===== src/rtl/mem_access_sequencer.sv =====
// Multi-cycle load/store sequencer between decode and a req/ack data memory.
// Latches one access, checks funct3 legality and alignment, drives the memory
// handshake with a timeout, and returns a lane-steered, extended load result.
module mem_access_sequencer #(
  parameter int ADDR_W  = 32,
  parameter int DATA_W  = 32,
  parameter int TIMEOUT = 16
) (
  input  logic              clk,
  input  logic              rst,
  input  logic              start,
  input  logic              mem_read,
  input  logic              mem_write,
  input  logic [2:0]        funct3,
  input  logic [ADDR_W-1:0] addr,
  input  logic [DATA_W-1:0] wdata,
  output logic              stall,
  output logic              done,
  output logic [1:0]        fault,
  output logic [DATA_W-1:0] rdata_out,
  output logic              mem_req,
  output logic              mem_we,
  output logic [ADDR_W-1:0] mem_addr,
  output logic [DATA_W-1:0] mem_wdata,
  output logic [3:0]        mem_be,
  input  logic              mem_ack,
  input  logic [DATA_W-1:0] mem_rdata
);

  localparam logic [1:0] IDLE   = 2'd0;
  localparam logic [1:0] ACCESS = 2'd1;
  localparam logic [1:0] DONE   = 2'd2;
  localparam logic [1:0] FAULT  = 2'd3;

  localparam logic [1:0] F_NONE    = 2'b00;
  localparam logic [1:0] F_MISALGN = 2'b01;
  localparam logic [1:0] F_TIMEOUT = 2'b10;
  localparam logic [1:0] F_ILLEGAL = 2'b11;

  localparam int TW = $clog2(TIMEOUT + 1);
  localparam logic [TW-1:0] T_LAST = TW'(TIMEOUT - 1);

  logic [1:0]        state_q, state_d;
  logic              we_q, we_d;
  logic [2:0]        f3_q, f3_d;
  logic [1:0]        off_q, off_d;
  logic [ADDR_W-1:0] addr_q, addr_d;
  logic [3:0]        be_q, be_d;
  logic [DATA_W-1:0] wd_q, wd_d;
  logic [TW-1:0]     timer_q, timer_d;
  logic [DATA_W-1:0] rdata_q, rdata_d;
  logic [1:0]        fault_q, fault_d;

  logic              valid_start, illegal, misalign;
  logic [3:0]        be_new;
  logic [DATA_W-1:0] wd_new, ld_ext;
  logic [7:0]        ld_byte;
  logic [15:0]       ld_half;

  assign valid_start = start & (mem_read ^ mem_write);

  // Request decode: legality, alignment, byte enables and store lane replication
  always_comb begin
    if (mem_read)
      illegal = !(funct3 inside {3'b000, 3'b001, 3'b010, 3'b100, 3'b101});
    else
      illegal = funct3[2] | (funct3[1:0] == 2'b11);
    misalign = ((funct3[1:0] == 2'b01) && addr[0]) ||
               ((funct3[1:0] == 2'b10) && (addr[1:0] != 2'b00));
    case (funct3[1:0])
      2'b00:   begin be_new = 4'b0001 << addr[1:0];           wd_new = {4{wdata[7:0]}};  end
      2'b01:   begin be_new = addr[1] ? 4'b1100 : 4'b0011;    wd_new = {2{wdata[15:0]}}; end
      default: begin be_new = 4'b1111;                        wd_new = wdata;            end
    endcase
  end

  // Load lane selection and sign/zero extension from the latched offset and funct3
  always_comb begin
    ld_byte = mem_rdata[{off_q, 3'b000} +: 8];
    ld_half = off_q[1] ? mem_rdata[31:16] : mem_rdata[15:0];
    case (f3_q)
      3'b000:  ld_ext = {{24{ld_byte[7]}}, ld_byte};
      3'b001:  ld_ext = {{16{ld_half[15]}}, ld_half};
      3'b100:  ld_ext = {24'd0, ld_byte};
      3'b101:  ld_ext = {16'd0, ld_half};
      default: ld_ext = mem_rdata;
    endcase
  end

  // Sequencer next-state: IDLE -> ACCESS/FAULT, ACCESS -> DONE/FAULT, then back to IDLE
  always_comb begin
    state_d = state_q;
    we_d    = we_q;
    f3_d    = f3_q;
    off_d   = off_q;
    addr_d  = addr_q;
    be_d    = be_q;
    wd_d    = wd_q;
    timer_d = timer_q;
    rdata_d = rdata_q;
    fault_d = fault_q;
    case (state_q)
      IDLE: begin
        if (valid_start) begin
          we_d    = mem_write;
          f3_d    = funct3;
          off_d   = addr[1:0];
          addr_d  = {addr[ADDR_W-1:2], 2'b00};
          be_d    = be_new;
          wd_d    = wd_new;
          timer_d = '0;
          // Illegal funct3 outranks misalignment; neither issues a request.
          if (illegal) begin
            state_d = FAULT;
            fault_d = F_ILLEGAL;
            rdata_d = '0;
          end else if (misalign) begin
            state_d = FAULT;
            fault_d = F_MISALGN;
            rdata_d = '0;
          end else begin
            state_d = ACCESS;
            fault_d = F_NONE;
          end
        end
      end
      ACCESS: begin
        // An ack in the last allowed cycle still completes the access.
        if (mem_ack) begin
          state_d = DONE;
          fault_d = F_NONE;
          if (!we_q) rdata_d = ld_ext;
        end else if (timer_q == T_LAST) begin
          state_d = FAULT;
          fault_d = F_TIMEOUT;
          rdata_d = '0;
        end else begin
          timer_d = timer_q + TW'(1);
        end
      end
      default: state_d = IDLE;
    endcase
  end

  // State and datapath registers
  always_ff @(posedge clk or posedge rst) begin
    if (rst) begin
      state_q <= IDLE;
      we_q    <= 1'b0;
      f3_q    <= '0;
      off_q   <= '0;
      addr_q  <= '0;
      be_q    <= '0;
      wd_q    <= '0;
      timer_q <= '0;
      rdata_q <= '0;
      fault_q <= '0;
    end else begin
      state_q <= state_d;
      we_q    <= we_d;
      f3_q    <= f3_d;
      off_q   <= off_d;
      addr_q  <= addr_d;
      be_q    <= be_d;
      wd_q    <= wd_d;
      timer_q <= timer_d;
      rdata_q <= rdata_d;
      fault_q <= fault_d;
    end
  end

  // Stall covers the accepting IDLE cycle and all of ACCESS so the pipeline moves on done.
  assign stall     = (state_q == IDLE && valid_start) || (state_q == ACCESS);
  assign mem_req   = (state_q == ACCESS);
  assign done      = (state_q == DONE) || (state_q == FAULT);
  assign fault     = (state_q == FAULT) ? fault_q : F_NONE;
  assign rdata_out = rdata_q;
  assign mem_we    = we_q;
  assign mem_addr  = addr_q;
  assign mem_be    = be_q;
  assign mem_wdata = wd_q;

endmodule

===== config.mk =====
export PLATFORM = ihp-sg13g2
export DESIGN_NAME = mem_access_sequencer
export DESIGN_NICKNAME = d
export VERILOG_FILES = /design/src/rtl/mem_access_sequencer.sv
export SDC_FILE = /design/constraint.sdc
export NUM_CORES = 1
export LEC_CHECK = 0
export ABC_AREA = 0
export BUFFER_PORTS_ARGS = -buffer_cell sg13g2_buf_2
export CAP_MARGIN = 25
export CORE_ASPECT_RATIO = 1.25
export CORE_MARGIN = 35
export CORE_UTILIZATION = 40
export DETAILED_ROUTE_END_ITERATION = 10
export PLACE_DENSITY = 0.66
export SETUP_SLACK_MARGIN = 0.1
export SYNTH_ARGS = -nofsm -noshare
export SYNTH_HDL_FRONTEND = slang
export SYNTH_SLANG_ARGS = --single-unit

===== constraint.sdc =====
create_clock -name clk -period 2.73 [get_ports clk]
set_input_delay 0.1365 -clock clk [delete_from_list [all_inputs] [get_ports clk]]
set_output_delay 0.1365 -clock clk [all_outputs]
set_load 0.01 [all_outputs]

==> reports/results.txt, run 1 <==
CP required - 2.97 ns
Sw frac - 0.2467
Residual DRC count - 0
Initial DRC Count - 228
Syn-to-layout area delta - 44.10%
Well Taps - 0
CP endpoint kind - flip-flop
Post-synth top area cell - dfrbpq_1
Global placement routability congestion - 0.6133
Clk pwr share - 0.305
Placeable Area - 23840 um^2
CP max stage delay - 0.27 ns
Vias in the first global route - 5379
Io pins - 211
Clock root buffer - buf_8
FF-to-FF Start - timer_q[0]
Commonest cells post-synth - dfrbpq_1, mux2_1, a21oi_1
Int Pwr - 5.985 mW
Crit path top cell by count - buf_1
Vias per cell - 5.870
Synth Warn # - 1
Max Cap Viol - 0
Setup crit start kind - flip-flop
Cell Pwr Density - 557.5 nW/um^2
Antenna violations before repair - 0
Arr. time, crit path - 2.01 ns
RSZ-0062 raised after global routing - false
Fmax - 0.5647 GHz
Setup TNS - 0 ns
Wire per inst - 33.44 um
Area contributors post-synth - dfrbpq_1, mux2_1, a21oi_1
Clk slew on worst S/H paths - 0.02 ns
Kind of critical path - reg2reg
Rel. slew slack - 0.7945
#FFs+latches synth - 113
Origin of the worst setup path - timer_q[0]
Synth top area share - 0.5598
Clock Tree Buf Depth - 3
Sink Count - 113
Outcome - finished with violations
End of the worst register-to-register path - rdata_out[5]
HP Class - in2reg
Final Cell Area - 14250 um^2
CP endpoint - rdata_out[5]
Worst reg2reg setup slack - 0.96 ns
Combinational Power Share - 0.247
Most numerous cell in the Yosys netlist - dfrbpq_1
Initial core utilization - 0.4148
Final worst setup slack - 0.9592 ns
CTS buffer count - 49
Die width - 210.6 um
Num rows - 45
Metal2 Wirelength - 15.31 mm
Post-DRT Antenna Nets - 0
Setup Slack @ Placement - 0.9899 ns
Metal4 WL post-DR - 920 um
Tot GR Track Use - 0.07180
1st-pass router iterations - 4
Static Leak - 727.3 nW
Peak VDD IR - 0.01429 V
R2R cell count - 7
Sequential power share - 0.449
Synth Cell Area - 9890 um^2
Final hold slack - 0.01965 ns
Worst-path cell chain - nand4_1 > nand2b_1 > a221oi_1 > o21ai_1 > buf_1 > buf_1 > mux2_1
Syn_area_per_cell - 18.84 um^2
Max FO, Critical Path - 8
Metal3 WL - 12.76 mm
Final Routed Wirelength - 28.99 mm
H-tree levels - 5
Worst-margin pin slew - 0.5153 ns
Final hold violations - 0
DIE AREA - 51780 um^2
Synth unique cells - 29
Clock latency on the worst-skew pair - 0.37 ns
Gate count of the mapped netlist - 525
Nets - 959
Ys flop type - dfrbpq_1
Placed cell areas - 11880 um^2
Global route overflow - 0
Seq/Total Area, Yosys - 0.5598
Failing checks - max-fanout violations
Final Max Slew Viols - 0
Port Buf Inserts - 208
DPL Wire Length - 23.47 mm
Global-route wire length before repair - 41.23 mm
Max-fanout violation count - 1
CTS tree - built
Slowest cell on the critical path - a221oi_1
Final setup viols - 0
Die height - 245.8 um
Final min period - 1.771 ns
Pin count of the biggest net entering global routing - 17
Share of cells above drive strength 1 - 0.2987
Fin Clk Skew - 0.01441 ns
NetSw - 1.960 mW
Fin crit share - 0.6487
Ant diodes - 0
Detailed-route via count - 5089
[power groups by stage]
| stage | registers, mW | clock network (mW) | logic, mW |
|---|---|---|---|
| 3_5_place_dp | 3.58 | 0 | 1.95 |
| 6_report | 3.56 | 2.42 | 1.96 |
| 3_3_place_gp | 3.57 | 0 | 1.92 |
| 2_1_floorplan | 3.66 | 0 | 0.917 |
| 4_1_cts | 3.57 | 2.44 | 2.00 |
| 5_1_grt | 3.63 | 2.53 | 2.15 |
[per-stage QoR]
step	power [mW]	cells	utilization
global placement	5.484	755	0.4984
detailed placement	5.529	755	0.4984
CTS	8.006	866	0.5971
global route	8.320	867	0.5978
floorplan	4.575	526	-
finish	7.945	867	0.5978
[cells in the final DEF, fill, tap and decap left out, drive strengths merged, types with 8 or more instances in the layout]
cell,Yosys,layout
a21o,31,31
a21oi,61,61
a22oi,17,17
buf,42,320
dfrbpq,113,113
dlygate4sd3,0,48
inv,20,35
mux2,62,62
nand2,58,58
nand2b,22,22
nand3,8,8
nor2,17,17
nor2b,10,10
nor3,8,8
o21ai,27,27
[registers in the layout (all words and copies together) (netlist names), 3 cells and up]
name       cells
mem_addr      30
mem_be         4
rdata_out     32
mem_wdata     32
f3_q           3
timer_q        5
[worst min path at each step]
stage | slack, ns | from | to | cells past startpoint
floorplan | 0.26 | fault_q[0] | fault_q[0] | 2
global placement | 0.27 | mem_wdata[29] | mem_wdata[29] | 2
detailed placement | 0.28 | mem_wdata[25] | mem_wdata[25] | 2
CTS | 0.003 | wdata[23] | mem_wdata[23] | 3
global route | 0.003 | mem_rdata[18] | rdata_out[18] | 4
finish | 0.02 | wdata[22] | mem_wdata[22] | 3
[final cells by class]
| cell class | count | area (um^2) |
|---|---|---|
| inverters | 20 | 108.9 |
| clock buffers | 49 | 1504 |
| tie cells | 2 | 14.52 |
| flip-flops and latches | 113 | 5536 |
| fillers | 1218 | 9589 |
| clock inverters | 15 | 81.65 |
| multi-input cells | 349 | 3876 |
| repair buffers | 319 | 3132 |
[worst max-delay path, delay by kind of cell (launching register included)]
family | cells | cell delay, ns
DFF | 1 | 0.23
and+or+nand+nor | 2 | 0.39
AOI/OAI and AO/OA | 2 | 0.52
muxes | 1 | 0.16
buffers and inverters | 2 | 0.34
[metal layers]
metal | vias to the layer above | track usage | part of all wire
Metal5 | - | 0 | 0
Metal4 | 0 | 0.004126 | 0.032
Metal3 | 124 | 0.1128 | 0.44
Metal2 | 2388 | 0.1767 | 0.53
Metal1 | 2577 | - | -
[logic make-up after synthesis]
family          share of synthesized area
other cells                     0.0007339
mux                                0.1215
flops                              0.5598
simple gates                       0.1224
compound gates                     0.1436
xor+xnor                         0.004403
buf+inv                           0.04770
[what timing repair did]
item                      CTS  global route
hold endpoints to repair   47             1
setup buffers               0             0
hold buffers               47             1
gates resized for setup     0             0
Power figures use the tool's default switching activity.
==> run 2: changes to the inputs <==
Settings changed: ABC_AREA 0 to 1, PLACE_DENSITY 0.66 to 0.69.
Clock period 2.73 ns to 1.6 ns, I/O delays scaled along.
==> reports/results.txt, run 2 <==
Outcome - finished with violations
Failing checks - max-fanout violations
CP endpoint kind - flip-flop
Final Max Slew Viols - 0
Final Routed Wirelength - 29.46 mm
Final min period - 1.373 ns
Synth unique cells - 27
Hold-fix buffers, CTS - 70
Global placement routability congestion - 0.5999
Rel. slew slack - 0.8478
Clock Tree Buf Depth - 3
Max-fanout violation count - 1
Seq/Total Area, Yosys - 0.5525
Commonest non-fill, non-tap cell in the layout - buf_2
Vias in the first global route - 5506
Final hold violations - 0
Gate count of the mapped netlist - 600
Worst reg2reg setup slack - 0.26 ns
Residual DRC count - 0
Final setup viols - 0
Synth Cell Area - 10020 um^2
HP Class - in2reg
Arr. time, crit path - 1.61 ns
Vias per cell - 5.446
CTS buffer count - 49
Fin crit share - 0.8583
Num rows - 46
CP required - 1.84 ns
Max Cap Viol - 0
Commonest cells post-synth - nand2_1, dfrbpq_1, mux2_1
Synth top area share - 0.5525
Share of cells above drive strength 1 - 0.2798
Post-DRT Antenna Nets - 0
Initial core utilization - 0.4083
Port Buf Inserts - 208
CTS-repair resized insts - 0
Static Leak - 739.8 nW
Synth Warn # - 1
H-tree levels - 5
Clock latency on the worst-skew pair - 0.36 ns
Die height - 246.9 um
Wire per inst - 29.97 um
Peak VDD IR - 0.02693 V
Max FO, Critical Path - 7
Most numerous cell in the Yosys netlist - nand2_1
Io pins - 211
Syn_area_per_cell - 16.70 um^2
Setup TNS - 0 ns
Fin Clk Skew - 0.01019 ns
Antenna violations before repair - 0
Kind of critical path - in2reg
Placeable Area - 24540 um^2
Nets - 1075
1st-pass router iterations - 4
Ant diodes - 0
Pin count of the biggest net entering global routing - 17
Cell Pwr Density - 896.7 nW/um^2
Clock root buffer - buf_8
Setup Buffers After CTS - 0
Commonest cells after routing, fill and taps aside - buf_2, nand2_1, dfrbpq_1
Setup crit start kind - input pin
Die width - 211.6 um
Global-route wire length before repair - 42.42 mm
Worst-margin pin slew - 0.3815 ns
DPL Wire Length - 23.13 mm
#FFs+latches synth - 113
Ys flop type - dfrbpq_1
Global route overflow - 0
DIE AREA - 52240 um^2
Initial DRC Count - 265
Sink Count - 113
Final total power - 13.36 mW
Syn-to-layout area delta - 48.73%
CTS tree - built
Fmax - 0.7282 GHz
Well Taps - 0
Detailed-route via count - 5353
Area contributors post-synth - dfrbpq_1, nand2_1, mux2_1
RSZ-0062 raised after global routing - false
Post-synth top area cell - dfrbpq_1
Clk slew on worst S/H paths - 0.02 ns
Tot GR Track Use - 0.07344
==> run 2: cell types whose count changed in the layout (fill, tap and decap cells not counted), moves of 14 or more <==
cell	change
a21o_1	-29
a21oi_1	-20
dlygate4sd3_1	+25
inv_1	+22
nand2_1	+125
nand2b_1	-21
nand3_1	+14
o21ai_1	+17
==> run 2: layer usage <==
layer | global-route usage | wire (um) | vias up
Metal3 | 0.1217 | 13520 | 115
Metal5 | 0 | 0 | -
Metal1 | - | - | 2809
Metal4 | 0 | 416 | 0
Metal2 | 0.1774 | 15520 | 2429
==> run 2: critical path, cell delays in order <==
cell and delay (ns):
dlygate4sd3_1 0.39, buf_2 0.11, nor2_2 0.10, buf_1 0.18, nand2_1 0.16, nand2_1 0.06, a21oi_1 0.04, dlygate4sd3_1 0.41
a21oi_1 0.07
==> run 2: path summary, 6_finish.rpt <==
path | from | end | cells after the start
setup reg to reg | state_q[1] | rdata_out[0] | 8
hold / removal | mem_rdata[5] | rdata_out[5] | 5
hold reg to reg | timer_q[3] | timer_q[3] | 2
max in group asynchronous | rst | mem_addr[12] | 4
setup / recovery | funct3[0] | mem_wdata[29] | 9
min in group asynchronous | rst | mem_wdata[8] | 3
==> run 2: area by class of cell <==
| type | instances | area [um^2] |
|---|---|---|
| fill | 1223 | 9636 |
| sequential | 113 | 5536 |
| multi-input combinational | 410 | 3930 |
| timing repair buffer | 349 | 3582 |
| clock buffer | 49 | 1504 |
| inverter | 45 | 254.0 |
| clock inverter | 15 | 81.65 |
| tie | 2 | 14.52 |
==> run 2: metrics by stage <==
| step | instances | cell area (um^2) | util | hold WS, ns | setup WS [ns] |
|---|---|---|---|---|---|
| 2_1_floorplan | 601 | 10030 | - | 0.2028 | 0.3220 |
| 3_3_place_gp | 846 | 12120 | 0.4941 | 0.2723 | 0.2926 |
| 3_5_place_dp | 846 | 12120 | 0.4941 | 0.2735 | 0.2696 |
| 4_1_cts | 980 | 14850 | 0.6053 | 0.0006012 | 0.2741 |
| 5_1_grt | 983 | 14900 | 0.6073 | 0.008422 | 0.1265 |
| 6_report | 983 | 14900 | 0.6073 | 0.01175 | 0.2267 |
==> run 2: cells by family after synthesis <==
group	Yosys count	synth area share
AO/OA/AOI/OAI	100	0.09358
buffers and inverters	76	0.05451
flip-flops	113	0.5525
multiplexers	55	0.09961
other	1	0.0007244
AND/OR/NAND/NOR	255	0.1990
==> run 2: power by group <==
part	switching [mW]	internal, mW	total (mW)
combinational	1.78	1.57	3.35
sequential	0.444	5.42	5.87
clock	1.16	2.98	4.15
total	3.39	9.97	13.4
